[config.mk]
export PLATFORM = ihp-sg13g2
export DESIGN_NAME = cpu_clock_ctrl
export DESIGN_NICKNAME = d
export VERILOG_FILES = /design/src/rtl/cpu_clock_ctrl.sv
export SDC_FILE = /design/constraint.sdc
export NUM_CORES = 1
export LEC_CHECK = 0
export ABC_AREA = 1
export BUFFER_PORTS_ARGS = -buffer_cell sg13g2_buf_2
export CORE_MARGIN = 25
export CORE_UTILIZATION = 50
export DETAILED_ROUTE_END_ITERATION = 10
export GPL_TIMING_DRIVEN = 0
export HOLD_SLACK_MARGIN = 0.03
export PLACE_DENSITY = 0.8
export RECOVER_POWER = 100
export SYNTH_ARGS = -nofsm -noshare
export SYNTH_HDL_FRONTEND = slang
export SYNTH_SLANG_ARGS = --single-unit
[constraint.sdc]
create_clock -name clk -period 1.9 [get_ports clk]
set_input_delay 0.38 -clock clk [delete_from_list [all_inputs] [get_ports clk]]
set_output_delay 0.38 -clock clk [all_outputs]
set_load 0.01 [all_outputs]
[src/rtl/cpu_clock_ctrl.sv]
// cpu_clock_ctrl: programmable clock-enable generator for the 6502 core.
// Issues a registered one-cycle cpu_ce strobe in run mode (every div_sel+1
// cycles), on a debounced single-step press, and halts on an opcode-fetch
// breakpoint.
//
//   state      | meaning
//   -----------+-----------------------------------------------------------
//   ST_HALTED  | CPU frozen, cpu_ce low; waits for run_req or a step event
//   ST_RUNNING | divider active, cpu_ce on every tick not hit by breakpoint
//   ST_STEP    | single cycle with cpu_ce high, then back to ST_HALTED
module cpu_clock_ctrl #(
    parameter int DIV_W      = 17,
    parameter int ADDR_W     = 16,
    parameter int CNT_W      = 32,
    parameter int DEB_CYCLES = 120000
) (
    input  logic              clk,
    input  logic              rst,
    input  logic              run_req,
    input  logic              halt_req,
    input  logic              step_btn,
    input  logic [DIV_W-1:0]  div_sel,
    input  logic              bp_en,
    input  logic [ADDR_W-1:0] bp_addr,
    input  logic [ADDR_W-1:0] cpu_addr,
    input  logic              cpu_fetch,
    output logic              cpu_ce,
    output logic              running,
    output logic              bp_hit,
    output logic [CNT_W-1:0]  cycle_count
);

    localparam int DEB_W = $clog2(DEB_CYCLES + 1);

    typedef enum logic [1:0] {
        ST_HALTED  = 2'd0,
        ST_RUNNING = 2'd1,
        ST_STEP    = 2'd2
    } state_t;

    state_t             state, state_nxt;
    logic [DIV_W-1:0]   div_cnt, div_cnt_nxt;
    logic               cpu_ce_nxt;
    logic               bp_skip, bp_skip_nxt;
    logic               bp_hit_nxt;

    logic [1:0]         step_sync;
    logic [DEB_W-1:0]   deb_cnt;
    logic               deb_level;
    logic               deb_level_d;
    logic               step_evt;

    logic               div_tick;
    logic               bp_match;

    // Two-flop synchroniser for the raw push-button.
    always_ff @(posedge clk or posedge rst) begin
        if (rst) begin
            step_sync <= 2'b00;
        end else begin
            step_sync <= {step_sync[0], step_btn};
        end
    end

    // Debouncer: accept a new level only after DEB_CYCLES straight cycles of disagreement.
    always_ff @(posedge clk or posedge rst) begin
        if (rst) begin
            deb_cnt   <= '0;
            deb_level <= 1'b0;
        end else if (step_sync[1] == deb_level) begin
            deb_cnt <= '0;
        end else if (deb_cnt == DEB_W'(DEB_CYCLES - 1)) begin
            deb_cnt   <= '0;
            deb_level <= step_sync[1];
        end else begin
            deb_cnt <= deb_cnt + DEB_W'(1);
        end
    end

    // Registered rising-edge detect of the debounced level gives a one-cycle step event.
    always_ff @(posedge clk or posedge rst) begin
        if (rst) begin
            deb_level_d <= 1'b0;
            step_evt    <= 1'b0;
        end else begin
            deb_level_d <= deb_level;
            step_evt    <= deb_level & ~deb_level_d;
        end
    end

    assign div_tick = (div_cnt >= div_sel);
    assign bp_match = bp_en & cpu_fetch & (cpu_addr == bp_addr) & ~bp_skip;

    // Next-state, divider and breakpoint decisions; halt_req overrides everything.
    always_comb begin
        state_nxt   = state;
        div_cnt_nxt = div_cnt;
        cpu_ce_nxt  = 1'b0;
        bp_skip_nxt = bp_skip;
        bp_hit_nxt  = bp_hit;
        if (halt_req) begin
            state_nxt = ST_HALTED;
        end else begin
            case (state)
                ST_HALTED: begin
                    if (run_req) begin
                        state_nxt   = ST_RUNNING;
                        div_cnt_nxt = '0;
                        bp_skip_nxt = 1'b1;
                        bp_hit_nxt  = 1'b0;
                    end else if (step_evt) begin
                        state_nxt  = ST_STEP;
                        cpu_ce_nxt = 1'b1;
                        bp_hit_nxt = 1'b0;
                    end
                end
                ST_RUNNING: begin
                    if (div_tick) begin
                        div_cnt_nxt = '0;
                        if (bp_match) begin
                            state_nxt  = ST_HALTED;
                            bp_hit_nxt = 1'b1;
                        end else begin
                            cpu_ce_nxt  = 1'b1;
                            bp_skip_nxt = 1'b0;
                        end
                    end else begin
                        div_cnt_nxt = div_cnt + DIV_W'(1);
                    end
                end
                ST_STEP: begin
                    state_nxt = ST_HALTED;
                end
                default: begin
                    state_nxt = ST_HALTED;
                end
            endcase
        end
    end

    // Control state register and registered strobe.
    always_ff @(posedge clk or posedge rst) begin
        if (rst) begin
            state   <= ST_HALTED;
            div_cnt <= '0;
            cpu_ce  <= 1'b0;
            bp_skip <= 1'b0;
            bp_hit  <= 1'b0;
        end else begin
            state   <= state_nxt;
            div_cnt <= div_cnt_nxt;
            cpu_ce  <= cpu_ce_nxt;
            bp_skip <= bp_skip_nxt;
            bp_hit  <= bp_hit_nxt;
        end
    end

    // Executed-cycle counter, wraps naturally.
    always_ff @(posedge clk or posedge rst) begin
        if (rst) begin
            cycle_count <= '0;
        end else if (cpu_ce) begin
            cycle_count <= cycle_count + CNT_W'(1);
        end
    end

    assign running = (state == ST_RUNNING);

endmodule

; After elaboration in Yosys (flattened, before gate mapping)
; Cells that the tools add are included.
[op_classes]
addsub = 3
n_lt_le_gt_ge = 1
eq_ne = 12
n_mux = 26
bitwise = 8
n_reduce_logical = 7
[op_table]
columns = operator, count
row1 = 2-to-1 mux 17 bit, 4
row2 = "adder 17 x 1 -> 17 bit, second input constant", 2
row3 = one-hot mux 17 bit (2 select lines), 1
row4 = "adder 32 x 1 -> 32 bit, second input constant", 1
row5 = "equality test 17 bit, second input constant", 1
row6 = greater-or-equal comparator 17 bit, 1
row7 = equality test 16 bit, 1
row8 = 2-to-1 mux 1 bit, 12
row9 = 2-to-1 mux 2 bit, 5
row10 = AND reduction 5 bit, 2
row11 = "!= test 3 x 2 -> 1 bit, second input constant", 2
row12 = one-hot mux 1 bit (2 select lines), 3
row13 = AND reduction 3 bit, 2
row14 = bitwise AND 1 bit, 4
row15 = "!= test 2 x 1 -> 1 bit, second input constant", 2
row16 = "!= test 2 bit, second input constant", 2
row17 = "!= test 4 bit, second input constant", 1
row18 = NOT 1 bit, 4
row19 = one-hot mux 2 bit (2 select lines), 1
row20 = "!= test 3 bit, second input constant", 1
row21 = "equality test 2 x 1 -> 1 bit, second input constant", 1
row22 = logical NOT 2 bit, 1
row23 = AND reduction 2 bit, 1
row24 = nonzero test 2 bit, 1
row25 = equality test 1 bit, 1
[word_totals]
ff_bits = 76
inputBits = 56
output_inout_bits = 35
elab_cells = 68

; Depth between registers and ports, before layout
; Gate-level depths: netlist (run 1).
[logic_depth]
word_depth = 7
depth_mapped = 20
mapped_depth_nobuf = 20

; Worst setup path after synthesis (run 1)
; No wires, ideal clock.
[synth_timing]
kind = input -> register
start = input port halt_req
end = register div_cnt[14]
setup_time_ps = 127
t_arrival_ps = 1497
required_ps = 1773
path_slack_ps = 276
path_stages = 15
n_path_buf = 0
path_cell_list = nor2_2 -> nor2b_2 -> nand2_2 -> nor2_2 -> nand2_2 -> nor3_2 -> and2_1 -> nand2_2 -> nor2b_2 -> nand2_2 -> nor2_2 -> nand2_1 -> inv_1 -> nor2_1 -> nor3_2
[synth_between]
elab_chain_cells = 2
[synth_lines]
columns = item, line_no
row1 = start: declaration, 20  ; input logic halt_req,
row2 = NOT 1 bit (no source line), --
row3 = AND reduction 3 bit (no source line), --
row4 = end signal: assignment, 151  ; div_cnt <= div_cnt_nxt;
row5 = end: declaration, 42  ; logic [DIV_W-1:0] div_cnt, div_cnt_nxt;
; No other way between the ends.
; A chain may end at the register's enable or synchronous reset.

; Final worst setup path (run 1)
[layout_timing]
start = register deb_cnt[0]
end = register deb_cnt[16]
[layout_between]
elab_chain_cells = 3
elab_cells_between_ends = 4
classes_between = add/sub: 1 / eq/ne: 1 / mux: 2
[layout_lines]
columns = item, line_no
row1 = start: declaration, 48  ; logic [DEB_W-1:0] deb_cnt;
row2 = start signal: assignment, 76  ; deb_cnt <= deb_cnt + DEB_W'(1);
row3 = adder 17 x 1 -> 17 bit / equality test 17 bit (equally long branches), "76, 72"
row4 = 2-to-1 mux 17 bit (*), 72  ; end else if (deb_cnt == DEB_W'(DEB_CYCLES - 1)) begin
row5 = 2-to-1 mux 17 bit (*), 70  ; end else if (step_sync[1] == deb_level) begin
; Mark *: on every way between the ends. The rest lies on a longest branch, timed or not.

==> metrics.md, run 1 <==
| Metric | Value |
|---|---|
| VDD IR-drop max | `6780 µV` |
| First-pass GRT wire length | `20600 µm` |
| Core Area | `13300 µm²` |
| Setup Crit Path Kind | `reg -> reg` |
| Die boundary width | `168 µm` |
| Die area | `28300 µm²` |
| Max frequency | `580 MHz` |
| Synth cell types | `28` |
| Fraction of layout cells with a size suffix above 1 | `0.215` |
| Fin. max-slew vios | `0` |
| Syn Nets | `494` |
| Minimum clock period | `1.72 ns` |
| Min-Delay Endpoint | `step_sync[0]` |
| Hold_sp | `step_btn` |
| H-Tree Depth | `4` |
| # diodes | `0` |
| MaxCap Viol Count | `0` |
| Via count | `3119` |
| Area Overhead vs Synth | `18.7%` |
| Insertion delay to the later sink of the worst-skew pair | `0.33 ns` |
| Detailed Place HPWL | `10800 µm` |
| XOR/XNOR Fraction of Synth Area | `0.0706` |
| Sink Count | `76` |
| Die H | `168 µm` |
| HP Class | `in -> reg` |
| Remaining global-route overflow | `0` |
| Combinational family with the most area after synthesis | `simple AND/OR/NAND/NOR gates` |
| Largest net degree at the start of global routing | `17` |
| Post-cts hold buffer count | `0` |
| Layout Nets | `622` |
| Initial antenna violation count | `0` |
| Failing checks | `max-fanout violations` |
| TritonCTS Buffers | `17` |
| Routability cong. | `0.518` |
| DRC Markers | `0` |
| Run status | `finished, violations left` |
| Layout fillers | `693` |
| Starting density of the core | `0.524` |
| R2R Setup Slk | `0.18 ns` |
| WL per Instance | `22.9 µm` |
| Syn. warnings | `1` |
| Compound-cell area share of the yosys netlist | `0.0428` |
| CTS Buffer Depth | `2` |
| Worst path required time | `2.10 ns` |
| Post-Syn Area | `6990 µm²` |
| Clk_skew | `0.00280 ns` |
| Design area | `8290 µm²` |
| Row count | `30` |
| Launch point of the worst path | `deb_cnt[0]` |
| Worst setup SP type | `register` |
| Mapped Cells | `438` |
| Root buffer cell | `buf_4` |
| CP Max Fanout | `4` |
| Fin worst setup slack | `0.177 ns` |
| Total wire length | `13000 µm` |
| Simple-gate area share of the yosys netlist | `0.292` |
| N_taps | `0` |
| Number of cells on the worst reg-to-reg path | `19` |
| Hold Violations, Final | `0` |
| Worst slew margin | `0.852` |
| Hold path cells | `1` |
| Routed Antenna Nets | `0` |
| Final period utilization | `0.907` |
| Crit. End Element | `register` |
| Vias in the first global route | `3174` |
| Overall Global Routing Usage | `0.0638` |
| Synthesized flop and latch total | `76` |
| Sum Neg Setup Slack | `0 ns` |
| Mux cell area share after synthesis | `0.00260` |
| Worst R2R End | `deb_cnt[16]` |
| Clk slew on worst S/H paths | `0.03 ns` |
| CTS tree | `done` |
| DRT Pass-1 Iters | `4` |
| Leak pwr | `0.357 µW` |
| IO Port Bufs | `90` |
| Pre-CTS WS | `-0.0947 ns` |
| DR iter-0 viols | `106` |
| R2R Path Start | `deb_cnt[0]` |
| Worst Max-Slew Pin Slew | `0.371 ns` |
| Register area share after synthesis | `0.533` |
| Num ports | `91` |
| Worst EP arrival | `1.92 ns` |
| Vias per cell | `5.49` |
| Max-fanout violation count | `1` |
| Avg Cell Area, Syn | `16.0 µm²` |
| Count of final setup violators | `0` |
| Dpl cell area | `7920 µm²` |
| Pwr dens | `427 nW/µm²` |
final cells by class:
type                    count  area, µm²  share of cell area
clock buffers              17        392              0.0473
multi-input cells         290       2850               0.344
repair buffers            109        891               0.107
inverters                  70        392              0.0473
plain buffers               2       21.8             0.00263
flip-flops and latches     76       3720               0.449
clock inverters             4       21.8             0.00263
stage by stage:
stage / hold WS (ns) / utilization / cells / power [µW]
floorplan: 0.184 / - / 438 / 2410
global placement: 0.187 / 0.585 / 528 / 2490
detailed placement: 0.184 / 0.594 / 544 / 2510
CTS: 0.129 / 0.625 / 565 / 3550
global route: 0.108 / 0.622 / 568 / 3660
finish: 0.139 / 0.622 / 568 / 3540
kinds of logic (layout without fill, tap and decap cells):
family	count (synthesis)	after routing
AO/OA/AOI/OAI	30	30
AND/OR/NAND/NOR	225	225
multiplexers	1	1
flip-flops	76	76
buffers and inverters	72	202
XOR/XNOR	34	34
timing repair:
item | CTS | global route
setup buffers | 0 | 3
endpoints found under the setup margin | 0 | 8
resized for setup | 0 | 2
cell usage after synthesis (all sizes together):
cell | count | area share
inv | 70 | 0.056
nand2 | 60 | 0.072
a21oi | 10 | 0.013
and2 | 3 | 0.0039
mux2 | 1 | 0.0026
xor2 | 12 | 0.025
nor2b | 23 | 0.036
a22oi | 12 | 0.019
nor2 | 60 | 0.066
dfrbpq | 76 | 0.53
nor3 | 41 | 0.058
xnor2 | 22 | 0.046
nand3 | 14 | 0.018
o21ai | 7 | 0.0091
buf | 2 | 0.0031
nand4 | 7 | 0.011
nor4 | 8 | 0.014
nand2b | 9 | 0.012
a221oi | 1 | 0.0021
sequential cells by signal, summed over array words and instances (netlist names):
| register | count |
|---|---|
| bp_hit | 1 |
| cpu_ce | 1 |
| state | 2 |
| div_cnt | 17 |
| step_sync | 2 |
| deb_level_d | 1 |
| bp_skip | 1 |
| step_evt | 1 |
| deb_level | 1 |
| deb_cnt | 17 |
| cycle_count | 32 |
report_power, final:
part           internal [µW]  switching (µW)
clock network            639             405
registers               2220            17.8
logic                    107             152
total                   2970             575
critical path: stages, from the launching register on:
cell and delay [ns]:
dfrbpq_1 0.21, nand2_2 0.08, inv_4 0.03, nand2_2 0.05
nor2b_2 0.09, nand2_2 0.07, nor2b_2 0.10, nand2_2 0.08
nor2_2 0.10, nand2_2 0.07, nor2b_2 0.09, nand2_2 0.07
nor2b_2 0.09, nand2_2 0.08, nor2b_2 0.09, nand2_2 0.06
inv_2 0.04, nand2_2 0.06, xnor2_1 0.09, nor2_1 0.06
placed cells by master, fill, tap and decap left out, drive strengths merged:
cell and instances:
buf 128, dfrbpq 76, inv 74, nor2 60, nand2 60, nor3 41, nor2b 23, xnor2 22
nand3 14, xor2 12, a22oi 12, a21oi 10, nand2b 9, nor4 8, nand4 7, o21ai 7
and2 3, a221oi 1, mux2 1
metal layers:
metal   routed length [µm]  share of wire  track usage  vias up
Metal5                   0              0            0        -
Metal4                 111         0.0085            0        0
Metal3                5040           0.39       0.0905       30
Metal2                7890           0.61        0.174     1375
Metal1                   -              -            -     1714
how the worst max path moves through the flow:
stage	endpoint	slack, ns	depth (start not counted)
finish	deb_cnt[16]	0.18	19
floorplan	div_cnt[14]	0.28	15
global placement	div_cnt[14]	0.06	16
CTS	div_cnt[2]	0.05	21
detailed placement	div_cnt[2]	-0.09	21
global route	div_cnt[2]	-0.0003	21
Note: power is estimated with default switching activity, not from simulation.
==> run 2: changes to the inputs <==
- ABC_AREA: 1 -> default
==> metrics.md, run 2 <==
| Metric | Value |
|---|---|
| MaxCap Viol Count | `0 (unchanged)` |
| DRT Pass-1 Iters | `4 (unchanged)` |
| WL per Instance | `24.7 µm (was 22.9 µm)` |
| Run status | `finished, violations left (unchanged)` |
| Layout fillers | `728 (was 693)` |
| Util after Layout | `0.599 (was 0.622)` |
| Syn. warnings | `1 (unchanged)` |
| Insertion delay to the later sink of the worst-skew pair | `0.33 ns (about the same)` |
| Sink Count | `76 (unchanged)` |
| Worst path slowest cell | `dfrbpq_1 (unchanged)` |
| Worst slew margin | `0.888 (was 0.852)` |
| Clk_skew | `0.00445 ns (was 0.00280 ns)` |
| Crit. End Element | `register (unchanged)` |
| Total wire length | `13000 µm (about the same)` |
| Post-Syn Area | `7080 µm² (was 6990 µm²)` |
| N_taps | `0 (unchanged)` |
| Root buffer cell | `buf_4 (unchanged)` |
| # diodes | `0 (unchanged)` |
| RSZ-0062 raised after global routing | `false` |
| Largest registers | `cycle_count: 32 flops, deb_cnt: 17 flops, div_cnt: 17 flops (unchanged)` |
| Die area | `28600 µm² (was 28300 µm²)` |
| GR Util Metal2 | `0.174 (about the same)` |
| Most frequent cells in the layout | `dfrbpq_1 (76), buf_1 (60), buf_2 (56) (was dfrbpq_1 (76), inv_1 (70), buf_1 (55), buf_2 (55), nor2_1 (52))` |
| Metal3 usage | `0.0840 (was 0.0905)` |
| Clk slew on worst S/H paths | `0.03 ns (about the same)` |
| Fraction of layout cells with a size suffix above 1 | `0.152 (was 0.215)` |
| Remaining global-route overflow | `0 (unchanged)` |
| Largest net degree at the start of global routing | `17 (unchanged)` |
| Crit-path max cell delay | `0.24 ns (was 0.21 ns)` |
| Hold Slack | `0.138 ns (was 0.139 ns)` |
| Area Overhead vs Synth | `17.5% (was 18.7%)` |
| Routed Antenna Nets | `0 (unchanged)` |
| Proportion of netlist area held by the largest area contributor | `0.526 (was 0.533)` |
| R2R Setup Slk | `0.13 ns (was 0.18 ns)` |
| Worst path required time | `2.10 ns (about the same)` |
| Final period utilization | `0.931 (was 0.907)` |
| Post-cts hold buffer count | `0 (unchanged)` |
| Largest register FFs | `32 (unchanged)` |
| Hold_sp | `step_btn (unchanged)` |
| Count leader, synth | `dfrbpq_1 (unchanged)` |
| Synth cell types | `32 (was 28)` |
| Grt Metal4 use | `0 (unchanged)` |
| Worst EP arrival | `1.97 ns (was 1.92 ns)` |
| Sum Neg Setup Slack | `0 ns (unchanged)` |
| CTS tree | `done (unchanged)` |
| CP most frequent cell | `buf_1 (was nand2_2)` |
| Setup Crit Path Kind | `reg -> reg (unchanged)` |
| Failing checks | `max-fanout violations (unchanged)` |
| Mapped Cells | `398 (was 438)` |
| Critical Path Stages | `9 (was 19)` |
| Vias in the first global route | `3094 (was 3174)` |
| Vias per cell | `5.76 (was 5.49)` |
| Largest reg by FF count | `cycle_count (unchanged)` |
| Worst path cell trace | `and4_2, and3_1, buf_1, nand4_1, buf_1, nor3_2, nand3_1, nor3_1, xor2_1 (was nand2_2, inv_4, nand2_2, nor2b_2, nand2_2, nor2b_2, nand2_2, nor2_2, nand2_2, nor2b_2, nand2_2, nor2b_2, nand2_2, nor2b_2, nand2_2, inv_2, nand2_2, xnor2_1, nor2_1)` |
| Register area share after synthesis | `0.526 (was 0.533)` |
| Syn Nets | `454 (was 494)` |
| First-pass GRT wire length | `20100 µm (was 20600 µm)` |
| Num ports | `91 (unchanged)` |
| H-Tree Depth | `4 (unchanged)` |
| Worst path top cell family by delay | `simple AND/OR/NAND/NOR gates (unchanged)` |
| Fin worst setup slack | `0.130 ns (was 0.177 ns)` |
| CP Max Fanout | `6 (was 4)` |
| Leak pwr | `0.392 µW (was 0.357 µW)` |
| Fin. max-slew vios | `0 (unchanged)` |
| Pwr dens | `431 nW/µm² (was 427 nW/µm²)` |
| Hold Violations, Final | `0 (unchanged)` |
| Count of final setup violators | `0 (unchanged)` |
| Overall Global Routing Usage | `0.0618 (was 0.0638)` |
| Minimum clock period | `1.77 ns (was 1.72 ns)` |
| Die boundary width | `169 µm (was 168 µm)` |
| Number of cells on the worst reg-to-reg path | `9 (was 19)` |
| Max frequency | `565 MHz (was 580 MHz)` |
| Synthesized flop and latch total | `76 (unchanged)` |
| Row count | `31 (was 30)` |
| HP Class | `in -> reg (unchanged)` |
| Synth top area cells | `dfrbpq_1 (53%), xnor2_1 (10%), xor2_1 (7.0%) (was dfrbpq_1 (53%), nor2_1 (5.4%), inv_1 (5.1%))` |
| Routability cong. | `0.512 (was 0.518)` |
| Prevailing post-synth register cell | `dfrbpq_1 (unchanged)` |
| Starting density of the core | `0.510 (was 0.524)` |
| Avg Cell Area, Syn | `17.8 µm² (was 16.0 µm²)` |
| Max-fanout violation count | `1 (unchanged)` |
| Most frequent cells after synthesis | `dfrbpq_1 (76), nor2_1 (51), xnor2_1 (51) (was dfrbpq_1 (76), inv_1 (66), nor2_1 (52))` |
| Footprint of the multi-input gates | `3090 µm² (was 2850 µm²)` |
| Commonest non-fill, non-tap cell in the layout | `dfrbpq_1 (unchanged)` |
| Via count | `3022 (was 3119)` |
| DR iter-0 viols | `132 (was 106)` |
| Worst R2R End | `cycle_count[28] (was deb_cnt[16])` |
| VDD IR-drop max | `7160 µV (was 6780 µV)` |
| R2R Path Start | `cycle_count[0] (was deb_cnt[0])` |
| Die H | `169 µm (was 168 µm)` |
| Total power | `3580 µW (was 3540 µW)` |
| Core Area | `13900 µm² (was 13300 µm²)` |
| Detailed Place HPWL | `10600 µm (was 10800 µm)` |
| Min-Delay Endpoint | `step_sync[0] (unchanged)` |
| FF+latch area | `3720 µm² (unchanged)` |
| Hold path cells | `1 (unchanged)` |
| Synth area leader | `dfrbpq_1 (unchanged)` |
| Worst setup SP type | `register (unchanged)` |
| Layout Nets | `579 (was 622)` |
| IO Port Bufs | `90 (unchanged)` |
| CTS Buffer Depth | `2 (unchanged)` |
| Pre-CTS WS | `-0.00547 ns (was -0.0947 ns)` |
| TritonCTS Buffers | `17 (unchanged)` |
| CP bufs+invs | `2 (unchanged)` |
| Layer with the highest usage | `Metal2 (unchanged)` |
| Worst Max-Slew Pin Slew | `0.280 ns (was 0.371 ns)` |
| Initial antenna violation count | `0 (unchanged)` |
| DRC Markers | `0 (unchanged)` |
run 2: cell types whose count changed after synthesis, moves of 7 or more:
cell / previous run / this run
nor2_2: 8 / 0
nor3_1: 36 / 5
nand2_1: 41 / 34
a22oi_1: 12 / 1
xnor2_1: 22 / 51
inv_1: 66 / 22
xor2_1: 12 / 34
nor2b_2: 11 / 0
nand2_2: 19 / 0
run 2: logic make-up (layout without fill, tap and decap cells):
family          count (synthesis)  in the layout  share of synthesized area
simple gates                  172            172                      0.217
xor+xnor                       85             85                      0.174
flops                          76             76                      0.526
buf+inv                        34            161                     0.0354
compound gates                 30             30                     0.0451
mux                             1              1                    0.00256
run 2: through the flow:
step / instances / area, µm²
5_1_grt: 525 / 8320
4_1_cts: 524 / 8420
3_5_place_dp: 503 / 8010
3_3_place_gp: 488 / 7900
6_report: 525 / 8320
2_1_floorplan: 398 / 7080
run 2: timing repair:
item                       CTS  global route
hold endpoints to repair     0             0
setup endpoints to repair    0             8
resized for setup            0             0
setup buffers                0             1
run 2: layer usage:
metal   up-vias  wire length, µm  share of wire
Metal1     1625                -              -
Metal2     1356             7950           0.61
Metal3       41             4900           0.38
Metal4        0              138          0.011
Metal5        -                0              0
run 2: worst max path at each step:
stage,endpoint,slack (ns),start
6_report,cycle_count[28],0.13,cycle_count[0]
5_1_grt,cycle_count[28],0.02,cycle_count[0]
4_1_cts,div_cnt[4],0.18,div_cnt[14]
3_3_place_gp,div_cnt[4],0.17,div_sel[14]
2_1_floorplan,cycle_count[31],0.38,cycle_count[0]
3_5_place_dp,div_cnt[4],-0.005,div_sel[14]
run 2: power breakdown:
| part | internal, µW | total [µW] | switching (µW) |
|---|---|---|---|
| Clock | 640 | 1050 | 413 |
| Combinational | 109 | 228 | 119 |
| Sequential | 2250 | 2300 | 49.5 |
| Total | 3000 | 3580 | 581 |
run 2: area by class of cell:
class	count	share of cell area
multi-input cells	288	0.372
clock buffers	17	0.0471
repair buffers	106	0.104
clock inverters	4	0.00262
inverters	22	0.0144
plain buffers	12	0.0124
flip-flops and latches	76	0.447
==> run 3: changes to the inputs <==
- BUFFER_PORTS_ARGS: -buffer_cell sg13g2_buf_2 -> -buffer_cell sg13g2_buf_1
==> metrics.md, run 3 (synthesis results as in run 2) <==
| Metric | Value |
|---|---|
| Worst slew margin | `0.857 (was 0.888)` |
| N_taps | `0 (unchanged)` |
| Largest registers | `cycle_count: 32 flops, deb_cnt: 17 flops, div_cnt: 17 flops (unchanged)` |
| Pwr dens | `434 nW/µm² (was 431 nW/µm²)` |
| Clk slew on worst S/H paths | `0.03 ns (about the same)` |
| CP Max Fanout | `6 (unchanged)` |
| Post-CTS resize count | `0 (unchanged)` |
| Worst setup SP type | `register (unchanged)` |
| HP Class | `in -> reg (unchanged)` |
| Worst path slowest cell | `dfrbpq_1 (unchanged)` |
| Largest net degree at the start of global routing | `17 (unchanged)` |
| Core Area | `13900 µm² (unchanged)` |
| WL per Instance | `24.9 µm (was 24.7 µm)` |
| # diodes | `0 (unchanged)` |
| Remaining global-route overflow | `0 (unchanged)` |
| Overall Global Routing Usage | `0.0637 (was 0.0618)` |
| MaxCap Viol Count | `0 (unchanged)` |
| Detailed Place HPWL | `10700 µm (was 10600 µm)` |
| Crit-path max cell delay | `0.24 ns (about the same)` |
| Dpl cell area | `7850 µm² (was 8010 µm²)` |
| R2R Path Start | `cpu_ce (was cycle_count[0])` |
| Starting density of the core | `0.510 (unchanged)` |
| IO Port Bufs | `90 (unchanged)` |
| Crit. End Element | `register (unchanged)` |
| Final period utilization | `0.931 (about the same)` |
| Insertion delay to the later sink of the worst-skew pair | `0.33 ns (about the same)` |
| Total wire length | `13100 µm (was 13000 µm)` |
| Vias in the first global route | `3145 (was 3094)` |
| DRC Markers | `0 (unchanged)` |
| Buffer count from post-CTS setup fixing | `0 (unchanged)` |
| Non-Filler Instances | `524 (was 525)` |
| CTS tree | `done (unchanged)` |
| Min-Delay Endpoint | `step_sync[0] (unchanged)` |
| Via count | `2993 (was 3022)` |
| H-Tree Depth | `4 (unchanged)` |
| Root buffer cell | `buf_4 (unchanged)` |
| TritonCTS Buffers | `17 (unchanged)` |
| Fin. max-slew vios | `0 (unchanged)` |
| Hold path cells | `1 (unchanged)` |
| Leak pwr | `0.394 µW (was 0.392 µW)` |
| Post-cts hold buffer count | `0 (unchanged)` |
| Routability cong. | `0.514 (was 0.512)` |
| VDD IR-drop max | `7950 µV (was 7160 µV)` |
| CTS Buffer Depth | `2 (unchanged)` |
| DRT Pass-1 Iters | `4 (unchanged)` |
| Most frequent cells in the layout | `buf_1 (114), dfrbpq_1 (76), nor2_1 (51), xnor2_1 (51) (was dfrbpq_1 (76), buf_1 (60), buf_2 (56))` |
| Failing checks | `max-fanout violations (unchanged)` |
| Hold Violations, Final | `0 (unchanged)` |
| Sink Count | `76 (unchanged)` |
| Sum Neg Setup Slack | `0 ns (unchanged)` |
| Setup Crit Path Kind | `reg -> reg (unchanged)` |
| Design area | `8210 µm² (was 8320 µm²)` |
| Max-fanout violation count | `1 (unchanged)` |
| Worst Max-Slew Pin Slew | `0.359 ns (was 0.280 ns)` |
| Minimum clock period | `1.77 ns (about the same)` |
| Worst R2R End | `cycle_count[21] (was cycle_count[28])` |
| Worst EP arrival | `1.98 ns (was 1.97 ns)` |
| CP most frequent cell | `buf_1 (unchanged)` |
| DR iter-0 viols | `124 (was 132)` |
| Die area | `28600 µm² (unchanged)` |
| RSZ-0062 raised after global routing | `false (unchanged)` |
| Count of final setup violators | `0 (unchanged)` |
| Die H | `169 µm (unchanged)` |
| Fraction of layout cells with a size suffix above 1 | `0.0477 (was 0.152)` |
| Largest register FFs | `32 (unchanged)` |
| Largest reg by FF count | `cycle_count (unchanged)` |
| Launch point of the worst path | `cpu_ce (was cycle_count[0])` |
| First-pass GRT wire length | `20600 µm (was 20100 µm)` |
| Hold_sp | `step_btn (unchanged)` |
| Num ports | `91 (unchanged)` |
| Run status | `finished, violations left (unchanged)` |
| DP Cell Count | `503 (unchanged)` |
| Worst path cell trace | `and4_2, and3_1, buf_1, nand4_1, buf_1, nor2_1, and2_1, buf_1, nand4_1, xnor2_1 (was and4_2, and3_1, buf_1, nand4_1, buf_1, nor3_2, nand3_1, nor3_1, xor2_1)` |
| Die boundary width | `169 µm (unchanged)` |
| Commonest non-fill, non-tap cell in the layout | `buf_1 (was dfrbpq_1)` |
| Row count | `31 (unchanged)` |
| Clk_skew | `0.00747 ns (was 0.00445 ns)` |
| Vias per cell | `5.71 (was 5.76)` |
| Initial antenna violation count | `0 (unchanged)` |
| Routed Antenna Nets | `0 (unchanged)` |
| Area Overhead vs Synth | `16.0% (was 17.5%)` |
| Max frequency | `565 MHz (about the same)` |
| Worst path required time | `2.11 ns (was 2.10 ns)` |
| Hold Slack | `0.131 ns (was 0.138 ns)` |
| R2R Setup Slk | `0.13 ns (about the same)` |
| Number of cells on the worst reg-to-reg path | `10 (was 9)` |
| Layout Nets | `578 (was 579)` |
[run 3: cell types whose count changed in the layout (fill, tap and decap cells not counted), sizes merged]
| cell | delta |
|---|---|
| buf | -1 |
[run 3: layer usage]
metal   global-route usage  routed length [µm]  share of wire
Metal2               0.177                7920           0.61
Metal3              0.0874                4920           0.38
Metal4             0.00142                 216          0.017
Metal5                   0                   0              0
[run 3: worst max path at each step]
stage / cells past startpoint / endpoint
after global placement: 10 / div_cnt[4]
final: 10 / cycle_count[21]
after global routing: 8 / deb_cnt[15]
after CTS: 11 / div_cnt[6]
after detailed placement: 11 / div_cnt[6]
after floorplan: 9 / cycle_count[31]
[run 3: layout make-up]
class / instances / area, µm²
plain buffers: 12 / 98.0
clock buffers: 17 / 392
fillers: 740 / 5680
clock inverters: 4 / 21.8
multi-input cells: 288 / 3100
repair buffers: 105 / 762
inverters: 22 / 120
flip-flops and latches: 76 / 3720
[run 3: report_power, final]
group          switching [µW]  internal (µW)
Sequential               45.5           2250
Combinational             117           97.6
Clock                     407            640
[run 3: critical path: cells and delay by family (launching register included)]
kind | cells | cell delay [ns]
XOR/XNOR | 1 | 0.12
buffers and inverters | 3 | 0.40
flip-flops | 1 | 0.24
AND/OR/NAND/NOR | 6 | 0.89
[run 3: per-stage QoR]
step	util	setup slack [ns]	total power, µW
after floorplan	-	0.376	2430
after global placement	0.557	0.155	2520
after detailed placement	0.565	-0.0546	2540
after CTS	0.594	0.163	3590
after global routing	0.591	0.000975	3680
final	0.591	0.130	3560
